**src/rtl/fifo_stream_reader_pkg.sv**
```systemverilog
// Shared types for the FIFO stream reader: read-side FSM states, the
// output-buffer occupancy type and the read-issue admission check.
// No ports; imported by the interface users, the buffer and the top.
package fifo_stream_reader_pkg;

  typedef enum logic [1:0] {
    IDLE = 2'd0,
    RUN  = 2'd1,
    STOP = 2'd2
  } rd_state_e;

  // Output buffer occupancy, 0..2.
  typedef logic [1:0] occ_t;

  localparam occ_t OCC_MAX = 2'd2;

  // A new read may be issued only if the word it returns next cycle is
  // guaranteed a buffer slot: words buffered plus the one already in
  // flight, minus the one leaving this cycle, must leave room.
  function automatic logic slot_free(occ_t occ, logic inflight, logic pop);
    logic [2:0] committed;
    committed = {1'b0, occ} + {2'b00, inflight} - {2'b00, pop};
    return committed < {1'b0, OCC_MAX};
  endfunction

endpackage

```
**src/rtl/fifo_stream_reader_if.sv**
```systemverilog
// Valid/ready stream leaving the FIFO stream reader.
// Signals: data_o (buffer head), valid_o, last_o (burst close) from the
// reader; ready_i from the consumer. master = reader, slave = consumer.
interface fifo_stream_reader_if #(
  parameter int WIDTH = 4
);

  logic [WIDTH-1:0] data_o;
  logic             valid_o;
  logic             last_o;
  logic             ready_i;

  modport master (
    output data_o,
    output valid_o,
    output last_o,
    input  ready_i
  );

  modport slave (
    input  data_o,
    input  valid_o,
    input  last_o,
    output ready_i
  );

endinterface

```
**src/rtl/fifo_stream_reader_skid_buf.sv**
```systemverilog
// Two-entry output buffer; push and pop may happen in the same cycle.
// Latency: a pushed word is visible at o_head_data the cycle after push.
// Backpressure: none inside; the caller never pushes into a full buffer.
// Ports: i_clk, i_rst_n (sync, active-low), i_push/i_push_data, i_pop,
//        o_head_data (oldest entry), o_occ (0..2).
module fifo_stream_reader_skid_buf
  import fifo_stream_reader_pkg::*;
#(
  parameter int WIDTH = 4
) (
  input  logic             i_clk,
  input  logic             i_rst_n,
  input  logic             i_push,
  input  logic [WIDTH-1:0] i_push_data,
  input  logic             i_pop,
  output logic [WIDTH-1:0] o_head_data,
  output occ_t             o_occ
);

  logic [WIDTH-1:0] r_head;
  logic [WIDTH-1:0] r_tail;
  occ_t             r_occ;

  // Head/tail shift arrangement: the head is always the oldest word, so
  // the output needs no read-pointer mux.
  always_ff @(posedge i_clk) begin
    if (!i_rst_n) begin
      r_head <= '0;
      r_tail <= '0;
      r_occ  <= '0;
    end else begin
      case ({i_push, i_pop})
        2'b10: begin
          if (r_occ == 2'd0) begin
            r_head <= i_push_data;
          end else begin
            r_tail <= i_push_data;
          end
          r_occ <= r_occ + 2'd1;
        end
        2'b01: begin
          r_head <= r_tail;
          r_occ  <= r_occ - 2'd1;
        end
        2'b11: begin
          // Occupancy unchanged; the new word lands behind whatever remains.
          if (r_occ == 2'd1) begin
            r_head <= i_push_data;
          end else begin
            r_head <= r_tail;
            r_tail <= i_push_data;
          end
        end
        default: begin
        end
      endcase
    end
  end

  always_ff @(posedge i_clk) begin
    if (i_rst_n && i_push) begin
      assert (r_occ != OCC_MAX);
    end
  end

  assign o_head_data = r_head;
  assign o_occ       = r_occ;

endmodule

```
**src/rtl/fifo_stream_reader.sv**
```systemverilog
// Read-side master for the fifo: issues reads, captures 1-cycle-latency data
// into a 2-entry buffer, and presents it as a valid/ready stream with burst
// marking and a running word count.
// Latency: FIFO non-empty (in RUN) to valid_o is 2 cycles; 1 word/cycle steady.
// Backpressure: reads stop once buffered + in-flight words would fill 2 slots;
// data_o is held while valid_o & !ready_i.
// Ports: clk_i, rst_n_i (sync, active-low), enable_i, fifo_empty_i,
//        fifo_rd_data_i, fifo_rd_req_o, strm (data_o/valid_o/last_o/ready_i),
//        word_cnt_o (accepted words, wrapping), busy_o (state != IDLE).
module fifo_stream_reader
  import fifo_stream_reader_pkg::*;
#(
  parameter int WIDTH     = 4,
  parameter int BURST_LEN = 4,
  parameter int CNT_W     = 16
) (
  input  logic                 clk_i,
  input  logic                 rst_n_i,
  input  logic                 enable_i,
  input  logic                 fifo_empty_i,
  input  logic [WIDTH-1:0]     fifo_rd_data_i,
  output logic                 fifo_rd_req_o,
  fifo_stream_reader_if.master strm,
  output logic [CNT_W-1:0]     word_cnt_o,
  output logic                 busy_o
);

  localparam int BEAT_W = (BURST_LEN > 1) ? $clog2(BURST_LEN) : 1;
  localparam logic [BEAT_W-1:0] BEAT_LAST = BEAT_W'(BURST_LEN - 1);

  rd_state_e r_state;
  rd_state_e w_state_nxt;

  logic              r_inflight;
  logic [BEAT_W-1:0] r_beat;
  logic [CNT_W-1:0]  r_word_cnt;

  logic              w_vld;
  logic              w_pop;
  logic              w_issue;
  logic              w_last;
  occ_t              w_occ;
  logic [WIDTH-1:0]  w_head;

  // A word read last cycle is pushed unconditionally; admission was
  // decided when the read was issued.
  fifo_stream_reader_skid_buf #(
    .WIDTH (WIDTH)
  ) u_buf (
    .i_clk       (clk_i),
    .i_rst_n     (rst_n_i),
    .i_push      (r_inflight),
    .i_push_data (fifo_rd_data_i),
    .i_pop       (w_pop),
    .o_head_data (w_head),
    .o_occ       (w_occ)
  );

  assign w_vld   = (w_occ != 2'd0);
  assign w_pop   = w_vld & strm.ready_i;
  assign w_last  = w_vld & (r_beat == BEAT_LAST);
  assign w_issue = (r_state == RUN) & enable_i & ~fifo_empty_i
                 & slot_free(w_occ, r_inflight, w_pop);

  always_comb begin
    w_state_nxt = r_state;
    case (r_state)
      IDLE: begin
        if (enable_i) w_state_nxt = RUN;
      end
      RUN: begin
        if (!enable_i) w_state_nxt = STOP;
      end
      STOP: begin
        // Leave only once the last in-flight word has landed and drained.
        if (enable_i) begin
          w_state_nxt = RUN;
        end else if ((w_occ == 2'd0) && !r_inflight) begin
          w_state_nxt = IDLE;
        end
      end
      default: w_state_nxt = IDLE;
    endcase
  end

  always_ff @(posedge clk_i) begin
    if (!rst_n_i) begin
      r_state    <= IDLE;
      r_inflight <= 1'b0;
      r_beat     <= '0;
      r_word_cnt <= '0;
    end else begin
      r_state    <= w_state_nxt;
      r_inflight <= w_issue;
      if (w_pop) begin
        r_word_cnt <= r_word_cnt + CNT_W'(1);
        // beat survives enable changes so a burst may span a stop/start.
        r_beat     <= w_last ? '0 : r_beat + BEAT_W'(1);
      end
    end
  end

  assign fifo_rd_req_o = w_issue;
  assign strm.data_o   = w_head;
  assign strm.valid_o  = w_vld;
  assign strm.last_o   = w_last;
  assign word_cnt_o    = r_word_cnt;
  assign busy_o        = (r_state != IDLE);

endmodule
```
**src/flat_wrapper.sv**
```systemverilog
// flat-port wrapper written by rule: the top's interface ports become plain ports
module fifo_stream_reader_flat import fifo_stream_reader_pkg::*;
#(
  parameter int WIDTH     = 4,
  parameter int BURST_LEN = 4,
  parameter int CNT_W     = 16
)
  (clk_i, rst_n_i, enable_i, fifo_empty_i, fifo_rd_data_i, fifo_rd_req_o, word_cnt_o, busy_o, strm_data_o, strm_valid_o, strm_last_o, strm_ready_i);
  fifo_stream_reader_if #(.WIDTH(WIDTH)) strm_i ();
  input  logic clk_i;
  input  logic rst_n_i;
  input  logic enable_i;
  input  logic fifo_empty_i;
  input  logic [WIDTH-1:0] fifo_rd_data_i;
  output logic fifo_rd_req_o;
  output logic [CNT_W-1:0] word_cnt_o;
  output logic busy_o;
  output wire logic [$bits(strm_i.data_o)-1:0] strm_data_o;
  output wire logic [$bits(strm_i.valid_o)-1:0] strm_valid_o;
  output wire logic [$bits(strm_i.last_o)-1:0] strm_last_o;
  input wire logic [$bits(strm_i.ready_i)-1:0] strm_ready_i;
  assign strm_data_o = strm_i.data_o;
  assign strm_valid_o = strm_i.valid_o;
  assign strm_last_o = strm_i.last_o;
  assign strm_i.ready_i = strm_ready_i;
  fifo_stream_reader #(.WIDTH(WIDTH), .BURST_LEN(BURST_LEN), .CNT_W(CNT_W)) u_core (.clk_i(clk_i), .rst_n_i(rst_n_i), .enable_i(enable_i), .fifo_empty_i(fifo_empty_i), .fifo_rd_data_i(fifo_rd_data_i), .fifo_rd_req_o(fifo_rd_req_o), .strm(strm_i), .word_cnt_o(word_cnt_o), .busy_o(busy_o));
endmodule
```
**config.mk**
```make
export PLATFORM = ihp-sg13g2
export DESIGN_NAME = fifo_stream_reader_flat
export DESIGN_NICKNAME = d
export VERILOG_FILES = /design/src/rtl/fifo_stream_reader_pkg.sv /design/src/rtl/fifo_stream_reader_if.sv /design/src/rtl/fifo_stream_reader_skid_buf.sv /design/src/rtl/fifo_stream_reader.sv /design/src/flat_wrapper.sv
export SDC_FILE = /design/constraint.sdc
export NUM_CORES = 1
export LEC_CHECK = 0
export ABC_CLOCK_PERIOD_IN_PS = 1100
export BUFFER_PORTS_ARGS = -buffer_cell sg13g2_buf_4
export CAP_MARGIN = 15
export CORE_UTILIZATION = 50
export DETAILED_ROUTE_END_ITERATION = 10
export GPL_TIMING_DRIVEN = 0
export MAX_ROUTING_LAYER = Metal4
export PLACE_DENSITY_LB_ADDON = 0.3
export SYNTH_ARGS = -nofsm -noshare
export SYNTH_HDL_FRONTEND = slang
export SYNTH_SLANG_ARGS = --single-unit
```
**constraint.sdc**
```tcl
create_clock -name clk_i -period 1.1 [get_ports clk_i]
set_input_delay 0.22 -clock clk_i [delete_from_list [all_inputs] [get_ports clk_i]]
set_output_delay 0.22 -clock clk_i [all_outputs]
set_load 0.02 [all_outputs]
```
==> key figures <==
Clock network
  • Clock-pin slew on the worst setup and hold paths: 40 ps
  • CTS Buffer Depth: 2
  • Total CTS buffers: 9
  • Hold buffer count at CTS: 0
  • Clock Latency Late Sink: 220 ps
  • Clk Tree Root Cell: buf_4
  • H-tree depth: 3
  • Clk sink count: 31
  • CTS tree: done

GRT
  • Initial antenna violation count: 0
  • Total Routing Usage GR: under 10%
  • Grt ovf: 0
  • Largest net degree at the start of global routing: 9
  • Vias in the first global route: 1377
  • First-pass GRT wire length: about 8500 µm

Routing
  • Initial DRC count: 87
  • Post-route ant nets: 0
  • Routed wire length: 5191 µm
  • Drt first pass iters: 4
  • DR vias/cell: 4.974
  • Wire per inst: between 15 and 20 µm
  • DRC: 0
  • Vias post-DR: 1328

Synthesis
  • FF+latch count, synth: 31
  • Cell taking the most area after synthesis: dfrbpq_1
  • Synth Warn #: 1
  • Seq/Total Area, Yosys: 52.67%
  • Top FF cell, synth: dfrbpq_1
  • Post-Synthesis Cells: between 150 and 200
  • Cell variety after synth: 27
  • Syn_area_per_cell: 17.26 µm²
  • Largest cells by area after synthesis: dfrbpq_1, o21ai_1, mux2_1
  • Mapped cell area: 2883 µm²
  • Synth top area share: 52.67%

Floorplan
  • Core Footprint: 5412 µm²
  • Die W: 110.9 µm
  • I/O pin cnt: 33
  • Well Taps: 0
  • # rows: 19
  • Initial core utilization: 53.27%
  • Chip height: 110.9 µm
  • DIE AREA: 12310 µm²

Power and ir drop
  • Maximum vdd drop: 7.953 mV
  • P_int: slightly below 2 mW
  • Comb power frac: 5.6%
  • Clock share of power: between 20% and 30%
  • Sequential power share: roughly 67%
  • PwrDens: 579.1 nW/µm²
  • Switching share of total power: 15.63%
  • P_sw: about 0.36 mW
  • Leakage: 110.4 nW

Timing
  • Max Slew Vio Count: 0
  • Minimum clock period: 1139 ps
  • Final Skew: 5.980 ps
  • Fin crit share: 103.5%
  • Final Worst Setup Slack: -38.57 ps
  • Worst hold margin: 131.3 ps
  • RSZ-0062 raised after global routing: true
  • Worst slew margin: approximately 88%
  • Max-fanout violation count: 0
  • Hold Vio Cnt, Final: 0
  • Max Freq: 878.3 MHz
  • Slew @ Worst Pin: 299.4 ps
  • Setup violators final: 9

Run status
  • Status: finished with violations
  • Failing checks: setup timing

Setup path
  • R2r setup slk: -40 ps
  • R2R Path Start: u_core.u_buf.o_occ[0]$_SDFFE_PN0P_
  • WS Path Type: flop to flop
  • Largest fanout on the critical path: 8
  • CP endpoint kind: flop
  • Worst Path Required: between 1000 and 1500 ps
  • Crit path DAT: 1240 ps
  • Crit path from: u_core.u_buf.o_occ[0]$_SDFFE_PN0P_
  • Startpoint Class: flop

Placement
  • Gpl congestion: about 0.59
  • Dpl hpwl: 3693 µm
  • Setup WS pre-CTS: -448.9 ps
  • I/O Buffers: 32
  • Placed Cells incl. Taps: 233

Worst hold path
  • HP Start: enable_i
  • Hold WC Path Type: input pin to flop

Cells and area
  • Share of layout cells above drive strength 1: 24.72%
  • Antenna diodes: 0
  • Synth-to-Final Area Change: 39.77%
  • Final std cells w/o fill: 267
  • Final #Nets: approximately 270

Flow run
  • Max_cap viols: 0
-- cells in the mapped netlist (all sizes together) (3+ instances only) --
cell type and number:
buf 7, a21oi 14, mux2 8, inv 15, xnor2 8, nand2b 3, nand2 5, nand4 4
or3 7, nor2b 4, xor2 4, dfrbpq 31, nor2 19, nor3 5, o21ai 17, nand3 5
-- layout make-up --
type	instances	area (µm²)
sequential	31	1531
fill	255	1383
multi-input combinational	113	1205
timing repair buffer	55	705.8
tie	31	225.0
clock buffer	15	174.2
buffer	6	101.6
inverter	15	81.65
clock inverter	1	5.443
-- power by group through the flow --
stage	Clock, mW	Combinational [mW]	Sequential (mW)
global placement	0	0.109	1.57
floorplan	0	0.0571	1.57
finish	0.651	0.130	1.55
global route	0.727	0.143	1.55
CTS	0.669	0.123	1.55
detailed placement	0	0.112	1.57
-- metal layers --
metal | share of wire [%] | wire (µm) | vias up | track usage (%)
Metal5 | 0 | 0 | - | -
Metal4 | 0.85 | 44 | 0 | 0
Metal3 | 44 | 2265 | 15 | 9.830
Metal2 | 55 | 2880 | 562 | 16.61
Metal1 | - | - | 751 | -
-- repair_timing --
item | in CTS | in global routing
setup buffers | 13 | 6
pin swaps | 8 | 6
endpoints found under the setup margin | 11 | 16
resized for setup | 19 | 2
-- critical path: stages (launching register included) --
cell	delay, ps
dfrbpq_2	190
o21ai_1	70
buf_2	90
buf_8	70
or4_1	170
buf_8	90
buf_16	70
buf_16	70
nand3b_1	100
a21oi_1	70
-- flip-flops by register name, indices dropped and copies added, names as in the netlist --
register / cells
u_core.word_cnt_o: 16
u_core.u_buf.o_head_data: 4
u_core.u_buf.r_tail: 4
u_core.r_beat: 2
u_core.r_state: 2
u_core.u_buf.o_occ: 2
u_core.r_inflight: 1
-- per-stage QoR --
| step | util (%) | power, mW | area, µm² | TNS [ps] |
|---|---|---|---|---|
| final | 74.46 | 2.334 | 4030 | -219.9 |
| after global placement | 66.01 | 1.680 | 3573 | -909.4 |
| after floorplan | - | 1.631 | 3108 | 0 |
| after detailed placement | 66.54 | 1.683 | 3602 | -3471 |
| after global routing | 74.46 | 2.422 | 4030 | -876.3 |
| after CTS | 73.48 | 2.345 | 3977 | -201.7 |
-- path summary, 6_finish.rpt --
kind,end,cells past startpoint
min reg2reg,u_core.r_state[0]$_SDFFE_PN0P_,1
max,u_core.word_cnt_o[11]$_SDFFE_PN0P_,9
max reg2reg,u_core.word_cnt_o[11]$_SDFFE_PN0P_,9
min,u_core.r_state[1]$_SDFFE_PN0P_,2
-- cells by family after synthesis --
| logic type | synth area share [%] |
|---|---|
| other | 0.2517 |
| AO/OA/AOI/OAI | 9.755 |
| multiplexers | 5.035 |
| flip-flops | 52.67 |
| XOR/XNOR | 6.042 |
| buffers and inverters | 6.230 |
| AND/OR/NAND/NOR | 20.01 |
-- cell usage in the layout (no fill, tap or decap), types with 8 or more instances in the layout --
| cell | instances |
|---|---|
| tiehi | 31 |
| inv_1 | 16 |
| buf_4 | 43 |
| o21ai_1 | 17 |
| a21oi_1 | 12 |
| dfrbpq_1 | 24 |
| xnor2_1 | 8 |
| mux2_1 | 8 |
| nor2_1 | 17 |
| buf_1 | 24 |
No activity file was read; power rests on OpenSTA's default activity.
